## config.mk

```make
export PLATFORM = ihp-sg13g2
export DESIGN_NAME = clock_setter_flat
export DESIGN_NICKNAME = d
export VERILOG_FILES = /design/src/rtl/clock_setter_if.sv /design/src/rtl/clock_setter.sv /design/src/flat_wrapper.sv
export SDC_FILE = /design/constraint.sdc
export NUM_CORES = 1
export LEC_CHECK = 0
export BUFFER_PORTS_ARGS = -buffer_cell sg13g2_buf_4
export CORE_MARGIN = 22
export CORE_UTILIZATION = 61
export CTS_BUF_LIST = sg13g2_buf_16
export DETAILED_ROUTE_END_ITERATION = 7
export GPL_TIMING_DRIVEN = 0
export PLACE_DENSITY = 0.95
export SLEW_MARGIN = 25
export SYNTH_ARGS = -nofsm -noshare
export SYNTH_HDL_FRONTEND = slang
export SYNTH_SLANG_ARGS = --single-unit
```

## constraint.sdc

```tcl
create_clock -name clk -period 3.8 [get_ports clk]
set_input_delay 0.76 -clock clk [delete_from_list [all_inputs] [get_ports clk]]
set_output_delay 0.76 -clock clk [all_outputs]
set_load 0.1 [all_outputs]
```

## src/rtl/clock_setter_if.sv

```systemverilog
// clock_setter_if: bundles the button inputs, clock readback and set/alarm
//    outputs of clock_setter into one port.
// Latency: n/a (wires only). Backpressure: none; all signals are plain levels/pulses.
// Ports (slave = clock_setter side):
//    in : mode_btn, inc_btn, dec_btn, alarm_btn, snooze_btn (debounced levels),
//         cur_minutes/cur_hours/cur_pm, alarm_sound (readback from clock)
//    out: set, setMin/setHr/setPm, alarm, alarmMin/alarmHr/alarmPm,
//         editing, edit_field
interface clock_setter_if;
   logic       mode_btn;
   logic       inc_btn;
   logic       dec_btn;
   logic       alarm_btn;
   logic       snooze_btn;
   logic [5:0] cur_minutes;
   logic [3:0] cur_hours;
   logic       cur_pm;
   logic       alarm_sound;
   logic       set;
   logic [5:0] setMin;
   logic [3:0] setHr;
   logic       setPm;
   logic       alarm;
   logic [5:0] alarmMin;
   logic [3:0] alarmHr;
   logic       alarmPm;
   logic       editing;
   logic [2:0] edit_field;

   // master: board/clock side driving buttons and readback
   modport master (
      output mode_btn, inc_btn, dec_btn, alarm_btn, snooze_btn,
             cur_minutes, cur_hours, cur_pm, alarm_sound,
      input  set, setMin, setHr, setPm, alarm, alarmMin, alarmHr, alarmPm,
             editing, edit_field
   );

   // slave: clock_setter itself
   modport slave (
      input  mode_btn, inc_btn, dec_btn, alarm_btn, snooze_btn,
             cur_minutes, cur_hours, cur_pm, alarm_sound,
      output set, setMin, setHr, setPm, alarm, alarmMin, alarmHr, alarmPm,
             editing, edit_field
   );
endinterface

```

## src/rtl/clock_setter.sv

```systemverilog
// clock_setter: button-driven editor that writes the clock's set and alarm time.
// Latency: a button edge sampled at posedge N updates state/outputs after posedge N.
// Backpressure: none; every edge is consumed in the cycle it is seen.
// Ports: clk, reset (sync, active-high), cs (clock_setter_if.slave: buttons,
//    cur_* readback, alarm_sound in; set/setMin/setHr/setPm, alarm/alarm*,
//    editing, edit_field out).
// Optional: define CLOCK_SETTER_SNOOZE_EN to enable the snooze button.
module clock_setter #(
   parameter int SNOOZE_MIN = 9,
   parameter int RESET_HR   = 12
) (
   input  logic          clk,
   input  logic          reset,
   clock_setter_if.slave cs
);

   typedef enum logic [2:0] {
      IDLE  = 3'd0,
      T_HR  = 3'd1,
      T_MIN = 3'd2,
      T_PM  = 3'd3,
      A_HR  = 3'd4,
      A_MIN = 3'd5,
      A_PM  = 3'd6
   } state_t;

   state_t     state, nextState;
   logic       modePrev, incPrev, decPrev, alarmPrev;
   logic       modeEdge, incEdge, decEdge, alarmEdge;
   logic       incOnly, decOnly;
   logic [5:0] editMin, editMinN;
   logic [3:0] editHr, editHrN;
   logic       editPm, editPmN;
   logic       setReg, setRegN;
   logic [5:0] setMinReg, setMinN;
   logic [3:0] setHrReg, setHrN;
   logic       setPmReg, setPmN;
   logic       alarmEn, alarmEnN;
   logic [5:0] aMin, aMinN;
   logic [3:0] aHr, aHrN;
   logic       aPm, aPmN;
   logic       inAlarmEdit;

`ifdef CLOCK_SETTER_SNOOZE_EN
   logic       snoozePrev, snoozeEdge;
   logic       snoozeGap, snoozeGapN;
   logic [6:0] minSum;
`else
   logic       unusedIn;
   assign unusedIn = ^{cs.snooze_btn, cs.alarm_sound, 6'(SNOOZE_MIN)};
`endif

   function automatic logic [3:0] hrInc(input logic [3:0] h);
      return (h >= 4'd12) ? 4'd1 : h + 4'd1;
   endfunction
   function automatic logic [3:0] hrDec(input logic [3:0] h);
      return (h <= 4'd1) ? 4'd12 : h - 4'd1;
   endfunction
   function automatic logic [5:0] minInc(input logic [5:0] m);
      return (m >= 6'd59) ? 6'd0 : m + 6'd1;
   endfunction
   function automatic logic [5:0] minDec(input logic [5:0] m);
      return (m == 6'd0) ? 6'd59 : m - 6'd1;
   endfunction

   assign modeEdge  = cs.mode_btn  & ~modePrev;
   assign incEdge   = cs.inc_btn   & ~incPrev;
   assign decEdge   = cs.dec_btn   & ~decPrev;
   assign alarmEdge = cs.alarm_btn & ~alarmPrev;
   // inc and dec together cancel out
   assign incOnly   = incEdge & ~decEdge;
   assign decOnly   = decEdge & ~incEdge;
`ifdef CLOCK_SETTER_SNOOZE_EN
   assign snoozeEdge = cs.snooze_btn & ~snoozePrev;
`endif

   always_ff @(posedge clk) begin
      if (reset) begin
         state     <= IDLE;
         // prev regs track the live level so a button held through reset gives no edge
         modePrev  <= cs.mode_btn;
         incPrev   <= cs.inc_btn;
         decPrev   <= cs.dec_btn;
         alarmPrev <= cs.alarm_btn;
         editMin   <= 6'd0;
         editHr    <= 4'(RESET_HR);
         editPm    <= 1'b0;
         setReg    <= 1'b0;
         setMinReg <= 6'd0;
         setHrReg  <= 4'(RESET_HR);
         setPmReg  <= 1'b0;
         alarmEn   <= 1'b0;
         aMin      <= 6'd0;
         aHr       <= 4'(RESET_HR);
         aPm       <= 1'b0;
`ifdef CLOCK_SETTER_SNOOZE_EN
         snoozePrev <= cs.snooze_btn;
         snoozeGap  <= 1'b0;
`endif
      end else begin
         state     <= nextState;
         modePrev  <= cs.mode_btn;
         incPrev   <= cs.inc_btn;
         decPrev   <= cs.dec_btn;
         alarmPrev <= cs.alarm_btn;
         editMin   <= editMinN;
         editHr    <= editHrN;
         editPm    <= editPmN;
         setReg    <= setRegN;
         setMinReg <= setMinN;
         setHrReg  <= setHrN;
         setPmReg  <= setPmN;
         alarmEn   <= alarmEnN;
         aMin      <= aMinN;
         aHr       <= aHrN;
         aPm       <= aPmN;
`ifdef CLOCK_SETTER_SNOOZE_EN
         snoozePrev <= cs.snooze_btn;
         snoozeGap  <= snoozeGapN;
`endif
      end
   end

   always_comb begin
      nextState = state;
      editMinN  = editMin;
      editHrN   = editHr;
      editPmN   = editPm;
      setRegN   = 1'b0;
      setMinN   = setMinReg;
      setHrN    = setHrReg;
      setPmN    = setPmReg;
      alarmEnN  = alarmEn;
      aMinN     = aMin;
      aHrN      = aHr;
      aPmN      = aPm;
`ifdef CLOCK_SETTER_SNOOZE_EN
      snoozeGapN = 1'b0;
      minSum     = {1'b0, aMin} + 7'(SNOOZE_MIN);
`endif
      case (state)
         IDLE: begin
            if (modeEdge) begin
               nextState = T_HR;
               editMinN  = cs.cur_minutes;
               editHrN   = cs.cur_hours;
               editPmN   = cs.cur_pm;
            end
            if (alarmEdge)
               alarmEnN = ~alarmEn;
`ifdef CLOCK_SETTER_SNOOZE_EN
            // One-cycle low on alarm lets the clock clear alarmSound; the
            // alarm time moves forward so it matches again later.
            if (snoozeEdge && cs.alarm_sound && alarmEn) begin
               snoozeGapN = 1'b1;
               if (minSum >= 7'd60) begin
                  aMinN = 6'(minSum - 7'd60);
                  if (aHr == 4'd11) begin
                     aHrN = 4'd12;
                     aPmN = ~aPm;
                  end else begin
                     aHrN = hrInc(aHr);
                  end
               end else begin
                  aMinN = minSum[5:0];
               end
            end
`endif
         end
         T_HR: begin
            if (modeEdge)     nextState = T_MIN;
            else if (incOnly) editHrN = hrInc(editHr);
            else if (decOnly) editHrN = hrDec(editHr);
         end
         T_MIN: begin
            if (modeEdge)     nextState = T_PM;
            else if (incOnly) editMinN = minInc(editMin);
            else if (decOnly) editMinN = minDec(editMin);
         end
         T_PM: begin
            if (modeEdge) begin
               nextState = A_HR;
               setRegN   = 1'b1;
               setMinN   = editMin;
               setHrN    = editHr;
               setPmN    = editPm;
               editMinN  = aMin;
               editHrN   = aHr;
               editPmN   = aPm;
            end else if (incOnly || decOnly) begin
               editPmN = ~editPm;
            end
         end
         A_HR: begin
            if (modeEdge)     nextState = A_MIN;
            else if (incOnly) editHrN = hrInc(editHr);
            else if (decOnly) editHrN = hrDec(editHr);
         end
         A_MIN: begin
            if (modeEdge)     nextState = A_PM;
            else if (incOnly) editMinN = minInc(editMin);
            else if (decOnly) editMinN = minDec(editMin);
         end
         A_PM: begin
            if (modeEdge) begin
               nextState = IDLE;
               aMinN     = editMin;
               aHrN      = editHr;
               aPmN      = editPm;
            end else if (incOnly || decOnly) begin
               editPmN = ~editPm;
            end
         end
         default: nextState = IDLE;
      endcase
   end

   // Alarm is masked while the alarm time is half-edited so the clock never
   // matches against an intermediate value.
   assign inAlarmEdit = (state == A_HR) || (state == A_MIN) || (state == A_PM);

`ifdef CLOCK_SETTER_SNOOZE_EN
   assign cs.alarm = alarmEn & ~inAlarmEdit & ~snoozeGap;
`else
   assign cs.alarm = alarmEn & ~inAlarmEdit;
`endif
   assign cs.set        = setReg;
   assign cs.setMin     = setMinReg;
   assign cs.setHr      = setHrReg;
   assign cs.setPm      = setPmReg;
   assign cs.alarmMin   = aMin;
   assign cs.alarmHr    = aHr;
   assign cs.alarmPm    = aPm;
   assign cs.editing    = (state != IDLE);
   assign cs.edit_field = state;

endmodule

```

## src/flat_wrapper.sv

```systemverilog
// flat-port wrapper written by rule: the top's interface ports become plain ports
module clock_setter_flat 
#(
   parameter int SNOOZE_MIN = 9,
   parameter int RESET_HR   = 12
)
  (clk, reset, cs_mode_btn, cs_inc_btn, cs_dec_btn, cs_alarm_btn, cs_snooze_btn, cs_cur_minutes, cs_cur_hours, cs_cur_pm, cs_alarm_sound, cs_set, cs_setMin, cs_setHr, cs_setPm, cs_alarm, cs_alarmMin, cs_alarmHr, cs_alarmPm, cs_editing, cs_edit_field);
  clock_setter_if cs_i ();
  input  logic clk;
  input  logic reset;
  input wire logic [$bits(cs_i.mode_btn)-1:0] cs_mode_btn;
  input wire logic [$bits(cs_i.inc_btn)-1:0] cs_inc_btn;
  input wire logic [$bits(cs_i.dec_btn)-1:0] cs_dec_btn;
  input wire logic [$bits(cs_i.alarm_btn)-1:0] cs_alarm_btn;
  input wire logic [$bits(cs_i.snooze_btn)-1:0] cs_snooze_btn;
  input wire logic [$bits(cs_i.cur_minutes)-1:0] cs_cur_minutes;
  input wire logic [$bits(cs_i.cur_hours)-1:0] cs_cur_hours;
  input wire logic [$bits(cs_i.cur_pm)-1:0] cs_cur_pm;
  input wire logic [$bits(cs_i.alarm_sound)-1:0] cs_alarm_sound;
  output wire logic [$bits(cs_i.set)-1:0] cs_set;
  output wire logic [$bits(cs_i.setMin)-1:0] cs_setMin;
  output wire logic [$bits(cs_i.setHr)-1:0] cs_setHr;
  output wire logic [$bits(cs_i.setPm)-1:0] cs_setPm;
  output wire logic [$bits(cs_i.alarm)-1:0] cs_alarm;
  output wire logic [$bits(cs_i.alarmMin)-1:0] cs_alarmMin;
  output wire logic [$bits(cs_i.alarmHr)-1:0] cs_alarmHr;
  output wire logic [$bits(cs_i.alarmPm)-1:0] cs_alarmPm;
  output wire logic [$bits(cs_i.editing)-1:0] cs_editing;
  output wire logic [$bits(cs_i.edit_field)-1:0] cs_edit_field;
  assign cs_i.mode_btn = cs_mode_btn;
  assign cs_i.inc_btn = cs_inc_btn;
  assign cs_i.dec_btn = cs_dec_btn;
  assign cs_i.alarm_btn = cs_alarm_btn;
  assign cs_i.snooze_btn = cs_snooze_btn;
  assign cs_i.cur_minutes = cs_cur_minutes;
  assign cs_i.cur_hours = cs_cur_hours;
  assign cs_i.cur_pm = cs_cur_pm;
  assign cs_i.alarm_sound = cs_alarm_sound;
  assign cs_set = cs_i.set;
  assign cs_setMin = cs_i.setMin;
  assign cs_setHr = cs_i.setHr;
  assign cs_setPm = cs_i.setPm;
  assign cs_alarm = cs_i.alarm;
  assign cs_alarmMin = cs_i.alarmMin;
  assign cs_alarmHr = cs_i.alarmHr;
  assign cs_alarmPm = cs_i.alarmPm;
  assign cs_editing = cs_i.editing;
  assign cs_edit_field = cs_i.edit_field;
  clock_setter #(.SNOOZE_MIN(SNOOZE_MIN), .RESET_HR(RESET_HR)) u_core (.clk(clk), .reset(reset), .cs(cs_i));
endmodule
```

==> impl_results.md, run 1 <==
* Initial antenna violation count at 0
* Total gr overflow at 0
* Slew @ Worst Pin at between 300 and 400 ps
* IO buf count at between 40 and 50
* Nets at roughly 470
* Place WS at approximately 1700 ps
* Worst setup SP type: register
* Num tapcells at 0
* Max Cap Viol at 0
* Vias in the first global route at approximately 2,800
* Postcts setup bufs at 0
* Ant diodes at 0
* Final ANT Viol Nets at 0
* Starting DRT DRC Count at about 270
* Final hold slack at 298 ps
* RSZ-0062 raised after global routing: false
* Inst Count DP at approximately 440
* Rows at 22
* Crit path DAT at approximately 1500 ps
* H-tree depth at 3
* Vias at about 2,900
* Via/cell ratio at ~6.3
* First-pass GRT wire length at around 19,000 um
* Clock Sinks at between 40 and 50
* Synth-to-layout area growth at 33.4%
* Top achievable clock speed at roughly 450 MHz
* CP endpoint kind: output pin
* Proportion of layout cells with a drive suffix above 1 at around 14%
* Utilization after layout at between 80% and 90%
* Peak VDD IR at a little under 2000 uV
* Max-slew headroom at between 80% and 90%
* Initial Util at 64.3%
* Pwr Density at ~200 nW/um2
* Final worst path period need at approximately 2200 ps
* Largest net degree at the start of global routing at 9
* Reg-to-reg slack, setup at ~2000 ps
* Hold Vio Cnt, Final at 0
* Dpl cell area at 5760 um2
* Final worst slack at around 1600 ps
* Synth Register Bits at 42
* YS warnings at 1
* DRT Wirelength at between 10,000 and 15,000 um
* Total I/O pin count at 47
* Clock Latency Late Sink at about 160 ps
* # hold bufs at CTS at 0
* Distinct cell type count after synthesis at 31
* Fin cells at 456
* Clk root buf: buf_16
* Worst-case clock buffer depth at 2
* Routed WL per cell at around 27 um
* Worst min path class: register to register
* Critical path peak fanout at 8
* Avg Cell Area, Syn at about 14 um2
* Mapped Cells at ~330
* Die Wd at roughly 130 um
* Outcome: finished clean
* Critical Path RT at around 3000 ps
* Total power draw at 1.24 mW
* Pleak at 113 nW
* GP Congestion at between 0.5 and 0.6
* Final Skew at approximately 1.7 ps
* Finish-stage setup viols at 0
* Core Region at between 7000 and 8000 um2
* DIE HEIGHT at approximately 130 um
* Remaining DRCs at 0
* DP HPWL at about 9000 um
* Final instance area at slightly above 6000 um2
* Setup CP Type: register to output pin
* Cts bufs inserted at 9
* TritonCTS clock tree: built
* CTS resizes at 0
* Final max-slew violation count at 0
* Die Area at 17,200 um2
* Worst-path clk slew at ~20 ps
* Post-synthesis cell area at 4640 um2
* GRT Total Usage at 10.1%
* Max-fanout violation count at 0
* Setup TNS at 0 ps
* Pre-antenna DRT Iters at 4
* Register area share after synthesis at around 44%
* Final period util at roughly three fifths
-- critical path, stage by stage, from the launching register on --
cell and delay (ps):
dfrbpq_1 190, buf_2 140, buf_2 110, buf_1 170, buf_1 160, buf_1 220
a21oi_1 140, buf_4 170
-- layer usage --
layer / global-route usage [%] / wire [um] / up-vias / share of wire, %
Metal5: 0 / 35 / - / 0.28
Metal3: 13.7 / 4910 / 213 / 40
Metal1: - / - / 1387 / -
Metal4: 0.644 / 1210 / 9 / 9.8
Metal2: 27.8 / 6230 / 1278 / 50
-- cell usage after synthesis --
master | instances | area [um2]
inv_1 | 9 | 49.0
a221oi_1 | 9 | 131
a21oi_1 | 37 | 336
nand4_1 | 2 | 21.8
nand2b_2 | 1 | 14.5
nand2_1 | 52 | 377
buf_2 | 8 | 72.6
and3_1 | 3 | 38.1
xor2_1 | 2 | 29.0
tiehi | 1 | 7.26
nor3_1 | 22 | 200
or3_1 | 2 | 25.4
nor4_2 | 1 | 21.8
nor2b_2 | 1 | 12.7
or2_1 | 8 | 72.6
o21ai_1 | 16 | 145
and2_1 | 9 | 81.6
nor2b_1 | 6 | 54.4
buf_1 | 18 | 131
dfrbpq_1 | 42 | 2060
nor2_2 | 1 | 10.9
a21o_1 | 3 | 38.1
nor4_1 | 2 | 21.8
nand2b_1 | 7 | 63.5
xnor2_1 | 3 | 43.5
nor2_1 | 36 | 261
and4_1 | 1 | 14.5
a22oi_1 | 16 | 174
buf_4 | 1 | 14.5
nand3b_1 | 2 | 25.4
nand3_1 | 11 | 99.8
-- cell type report --
cell class,count,area (um2)
multi-input combinational,253,2310
sequential,42,2060
fill,261,1030
timing repair buffer,68,813
clock buffer,9,408
tie,42,305
buffer,27,218
inverter,9,49.0
clock inverter,6,32.7
-- power breakdown --
part,switching (mW),internal (mW),total (mW)
Combinational,0.0839,0.0500,0.134
Clock,0.147,0.348,0.495
Sequential,0.00880,0.606,0.615
Total,0.240,1.00,1.24
-- final timing paths --
check | startpoint | to | depth (start not counted)
worst min register to register | u_core.cs.setMin[1] | u_core.cs.setMin[1] | 2
worst max-delay path | u_core.cs.edit_field[2] | cs_alarm | 7
worst min-delay path | u_core.cs.setMin[1] | u_core.cs.setMin[1] | 2
worst max register to register | u_core.cs.edit_field[1] | u_core.cs.setMin[3] | 10
-- cell usage in the layout, fill, tap and decap left out --
cell type,count
nor4_2,1
nor2_2,1
nand2_1,52
xor2_1,2
o21ai_1,16
buf_1,42
nand3b_1,2
nand3_1,11
nor2b_2,1
buf_4,45
buf_2,8
a221oi_1,9
or2_1,8
dfrbpq_1,42
tiehi,42
nand2b_1,7
nor2_1,36
a21o_1,3
a21oi_1,37
or3_1,2
nand2b_2,1
and3_1,3
nor4_1,2
a22oi_1,16
and4_1,1
and2_1,9
nand4_1,2
nor3_1,22
nor2b_1,6
buf_16,9
xnor2_1,3
inv_1,15
-- sequential cells by signal, indices dropped and copies added (netlist names), 3 cells and up --
| name | cells |
|---|---|
| u_core.editHr | 4 |
| u_core.cs.setHr | 4 |
| u_core.cs.alarmMin | 6 |
| u_core.cs.setMin | 6 |
| u_core.cs.edit_field | 3 |
| u_core.editMin | 6 |
| u_core.cs.alarmHr | 4 |
-- logic make-up after synthesis --
group,Yosys count,share of synthesized area (%)
AO/OA/AOI/OAI,81,17.7
XOR/XNOR,5,1.56
buffers and inverters,36,5.74
flip-flops,42,44.3
other,1,0.156
AND/OR/NAND/NOR,167,30.5
(Power assumes the default switching activity.)
==> inputs of run 2 (changes only) <==
--- a/config.mk
+++ b/config.mk
@@ -5,13 +5,14 @@
 export SDC_FILE = /design/constraint.sdc
 export NUM_CORES = 1
 export LEC_CHECK = 0
+export ABC_AREA = 1
 export BUFFER_PORTS_ARGS = -buffer_cell sg13g2_buf_4
 export CORE_MARGIN = 22
-export CORE_UTILIZATION = 61
+export CORE_UTILIZATION = 56
 export CTS_BUF_LIST = sg13g2_buf_16
 export DETAILED_ROUTE_END_ITERATION = 7
 export GPL_TIMING_DRIVEN = 0
-export PLACE_DENSITY = 0.95
+export PLACE_DENSITY = 0.89
 export SLEW_MARGIN = 25
 export SYNTH_ARGS = -nofsm -noshare
 export SYNTH_HDL_FRONTEND = slang
==> constraint.sdc (replaced) <==
create_clock -name clk -period 2.3 [get_ports clk]
set_input_delay 0.46 -clock clk [delete_from_list [all_inputs] [get_ports clk]]
set_output_delay 0.46 -clock clk [all_outputs]
set_load 0.1 [all_outputs]
==> run 2 against run 1 <==
  * Synthesized cell count shrank 8.7%
  * Worst setup slack worse by 1100 ps
  * Largest power group unchanged
  * Non-clock buffer count down 24
  * Clock-buffer cell count did not move
  * Die area increased by 0.30%
  * Critical path depth unchanged
  * Total power is 70% higher
==> impl_results.md, run 2 <==
* Outcome: finished clean
* Dpl cell area at 5310 um2
* DP HPWL at between 7000 and 8000 um
* Area of the multi-input gates at 1910 um2
* GP Congestion at 0.505
* Leading cell type in the layout, fill and taps excluded: nand2_1
* Internal at about 1.7 mW
* CP Cell Sequence: buf_4 > buf_1 > nor3_2 > buf_1 > buf_1 > inv_1 > buf_4
* Clk root buf: buf_16
* Synth Register Bits at 42
* Total I/O pin count at 47
* Slew @ Worst Pin at approximately 290 ps
* Final worst slack at 489 ps
* Pleak at about 140 nW
* First-pass GRT wire length at 15,300 um
* Pre-antenna DRT Iters at 4
* Distinct cell type count after synthesis at 28
* TritonCTS clock tree: built
* Final instance area at around 5700 um2
* Switching share of power at between 20% and 30%
* Max-slew headroom at between 80% and 90%
* Mapped Cells at 303
* Crit path DAT at 1350 ps
* Setup TNS at 0 ps
* Final max-slew violation count at 0
* Proportion of power drawn by the clock network at between 30% and 40%
* Routed WL per cell at approximately 23 um
* Die Area at roughly 17,000 um2
* Switching pwr at about 0.43 mW
* DIE HEIGHT at 131 um
* Post-synthesis cell area at 4280 um2
* Clock Latency Late Sink at about 160 ps
* Avg Cell Area, Syn at around 14 um2
* Max-fanout violation count at 0
* Setup CP Type: register to output pin
* Remaining DRCs at 0
* # hold bufs at CTS at 0
* Final period util at between 70% and 80%
* Final Skew at approximately 5.4 ps
* Synth top area share at about 48%
* Slowest stage delay, CP at 210 ps
* Die Wd at between 100 and 150 um
* Largest net degree at the start of global routing at 9
* Ant diodes at 0
* Cts bufs inserted at 9
* Initial antenna violation count at 0
* Max Cap Viol at 0
* GRT Total Usage at under 10%
* CP endpoint kind: output pin
* Total power draw at 2.12 mW
* Final ANT Viol Nets at 0
* Total gr overflow at 0
* Vias in the first global route at 2,316
* Layout fillers at 292
* Buf+Inv Stages, Crit Path at 6
* Nets at roughly 430
* Register area share after synthesis at roughly 48%
* H-tree depth at 3
* Most frequent cells in the layout: 54 x nand2_1, 44 x buf_4, 42 x dfrbpq_1, 42 x tiehi, 41 x a21oi_1
* Rows at 22
* Critical path peak fanout at 8
* Clock Sinks at between 40 and 50
* Num tapcells at 0
* Logic gate share of total power at around an eighth
* Top achievable clock speed at around 550 MHz
* Via/cell ratio at between 5 and 6
* Sequential power share at between 40% and 50%
* Final worst path period need at about 1800 ps
* Core Region at roughly 7300 um2
* Starting DRT DRC Count at between 150 and 200
* Cell repeated most along the worst path: buf_1
* Top-count cell post-synth: nand2_1
* RSZ-0062 raised after global routing: false
* Pwr Density at about 370 nW/um2
* Worst-path clk slew at approximately 20 ps
* Proportion of layout cells with a drive suffix above 1 at 16.3%
* Finish-stage setup viols at 0
* Postcts setup bufs at 0
* Synth-to-layout area growth at 34.2%
* Max stage delay cell, worst path: nor3_2
* Largest cells by area after synthesis: dfrbpq_1 48%, nand2_1 9.1%, a21oi_1 8.7%
* Most instantiated cells after synthesis: 54 x nand2_1, 42 x dfrbpq_1, 41 x a21oi_1
* Initial Util at between 50% and 60%
* DRT Wirelength at around 9600 um
* Area leader, netlist: dfrbpq_1
* Vias at between 2,000 and 2,500
* YS warnings at 1
* Worst-case clock buffer depth at 2
* Hold Vio Cnt, Final at 0
* Worst min path class: register to register
* Main synth FF type: dfrbpq_1
* IO buf count at 43
* Reg area at just over 2000 um2
* Crit path max-delay family: buffers and inverters
* CTS resizes at 0
* Peak VDD IR at 3650 uV
* Place WS at about 600 ps
* Utilization after layout at between 70% and 80%
* Critical Path RT at roughly 1800 ps
* Worst setup SP type: register
[run 2: worst reg2reg max path, stage by stage (launching register included)]
cell	delay, ps
dfrbpq_1	180
buf_4	80
buf_1	140
nor3_2	210
nor2_2	90
buf_1	170
inv_1	160
o21ai_1	130
nor2_1	100
nand2_1	70
a21oi_1	70
[run 2: cells by family after synthesis]
group / Yosys count / synth area share [%]
compound gates: 86 / 18.9
xor+xnor: 7 / 2.37
buf+inv: 46 / 7.24
flops: 42 / 48.0
other cells: 1 / 0.169
simple gates: 121 / 23.3
[run 2: stage by stage]
step | instances | hold WS [ps]
after floorplan | 344 | 283
after global placement | 387 | 296
after detailed placement | 401 | 303
after CTS | 416 | 311
after global routing | 416 | 320
final | 416 | 302
[run 2: path summary, 6_finish.rpt]
check | startpoint | cells after the start | to | slack (ps)
max | u_core.cs.edit_field[2] | 7 | cs_editing | 490
min | u_core.cs.setHr[3] | 2 | u_core.cs.setHr[3] | 300
max reg2reg | u_core.cs.edit_field[2] | 10 | u_core.editPm | 750
min reg2reg | u_core.cs.setHr[3] | 2 | u_core.cs.setHr[3] | 300
[run 2: power groups by stage]
stage                     Combinational, mW  Sequential, mW  Clock, mW
after global routing                  0.290            1.04      0.848
after detailed placement              0.254            1.04          0
after floorplan                       0.175            1.05          0
after global placement                0.238            1.04          0
after CTS                             0.259            1.04      0.820
final                                 0.262            1.04      0.816
[run 2: per-layer routing]
metal,GRT usage [%],wire (um),up-vias,share of wire (%)
Metal1,-,-,1216,-
Metal5,0,0,-,0
Metal3,10.9,3720,100,39
Metal4,0.752,689,0,7.2
Metal2,21.4,5190,1027,54
[run 2: cell type report]
cell class | count | area share [%]
plain buffers | 14 | 2.24
clock buffers | 9 | 7.10
clock inverters | 6 | 0.568
inverters | 32 | 3.16
multi-input cells | 214 | 33.2
flip-flops and latches | 42 | 35.8
tie cells | 42 | 5.30
repair buffers | 57 | 12.6
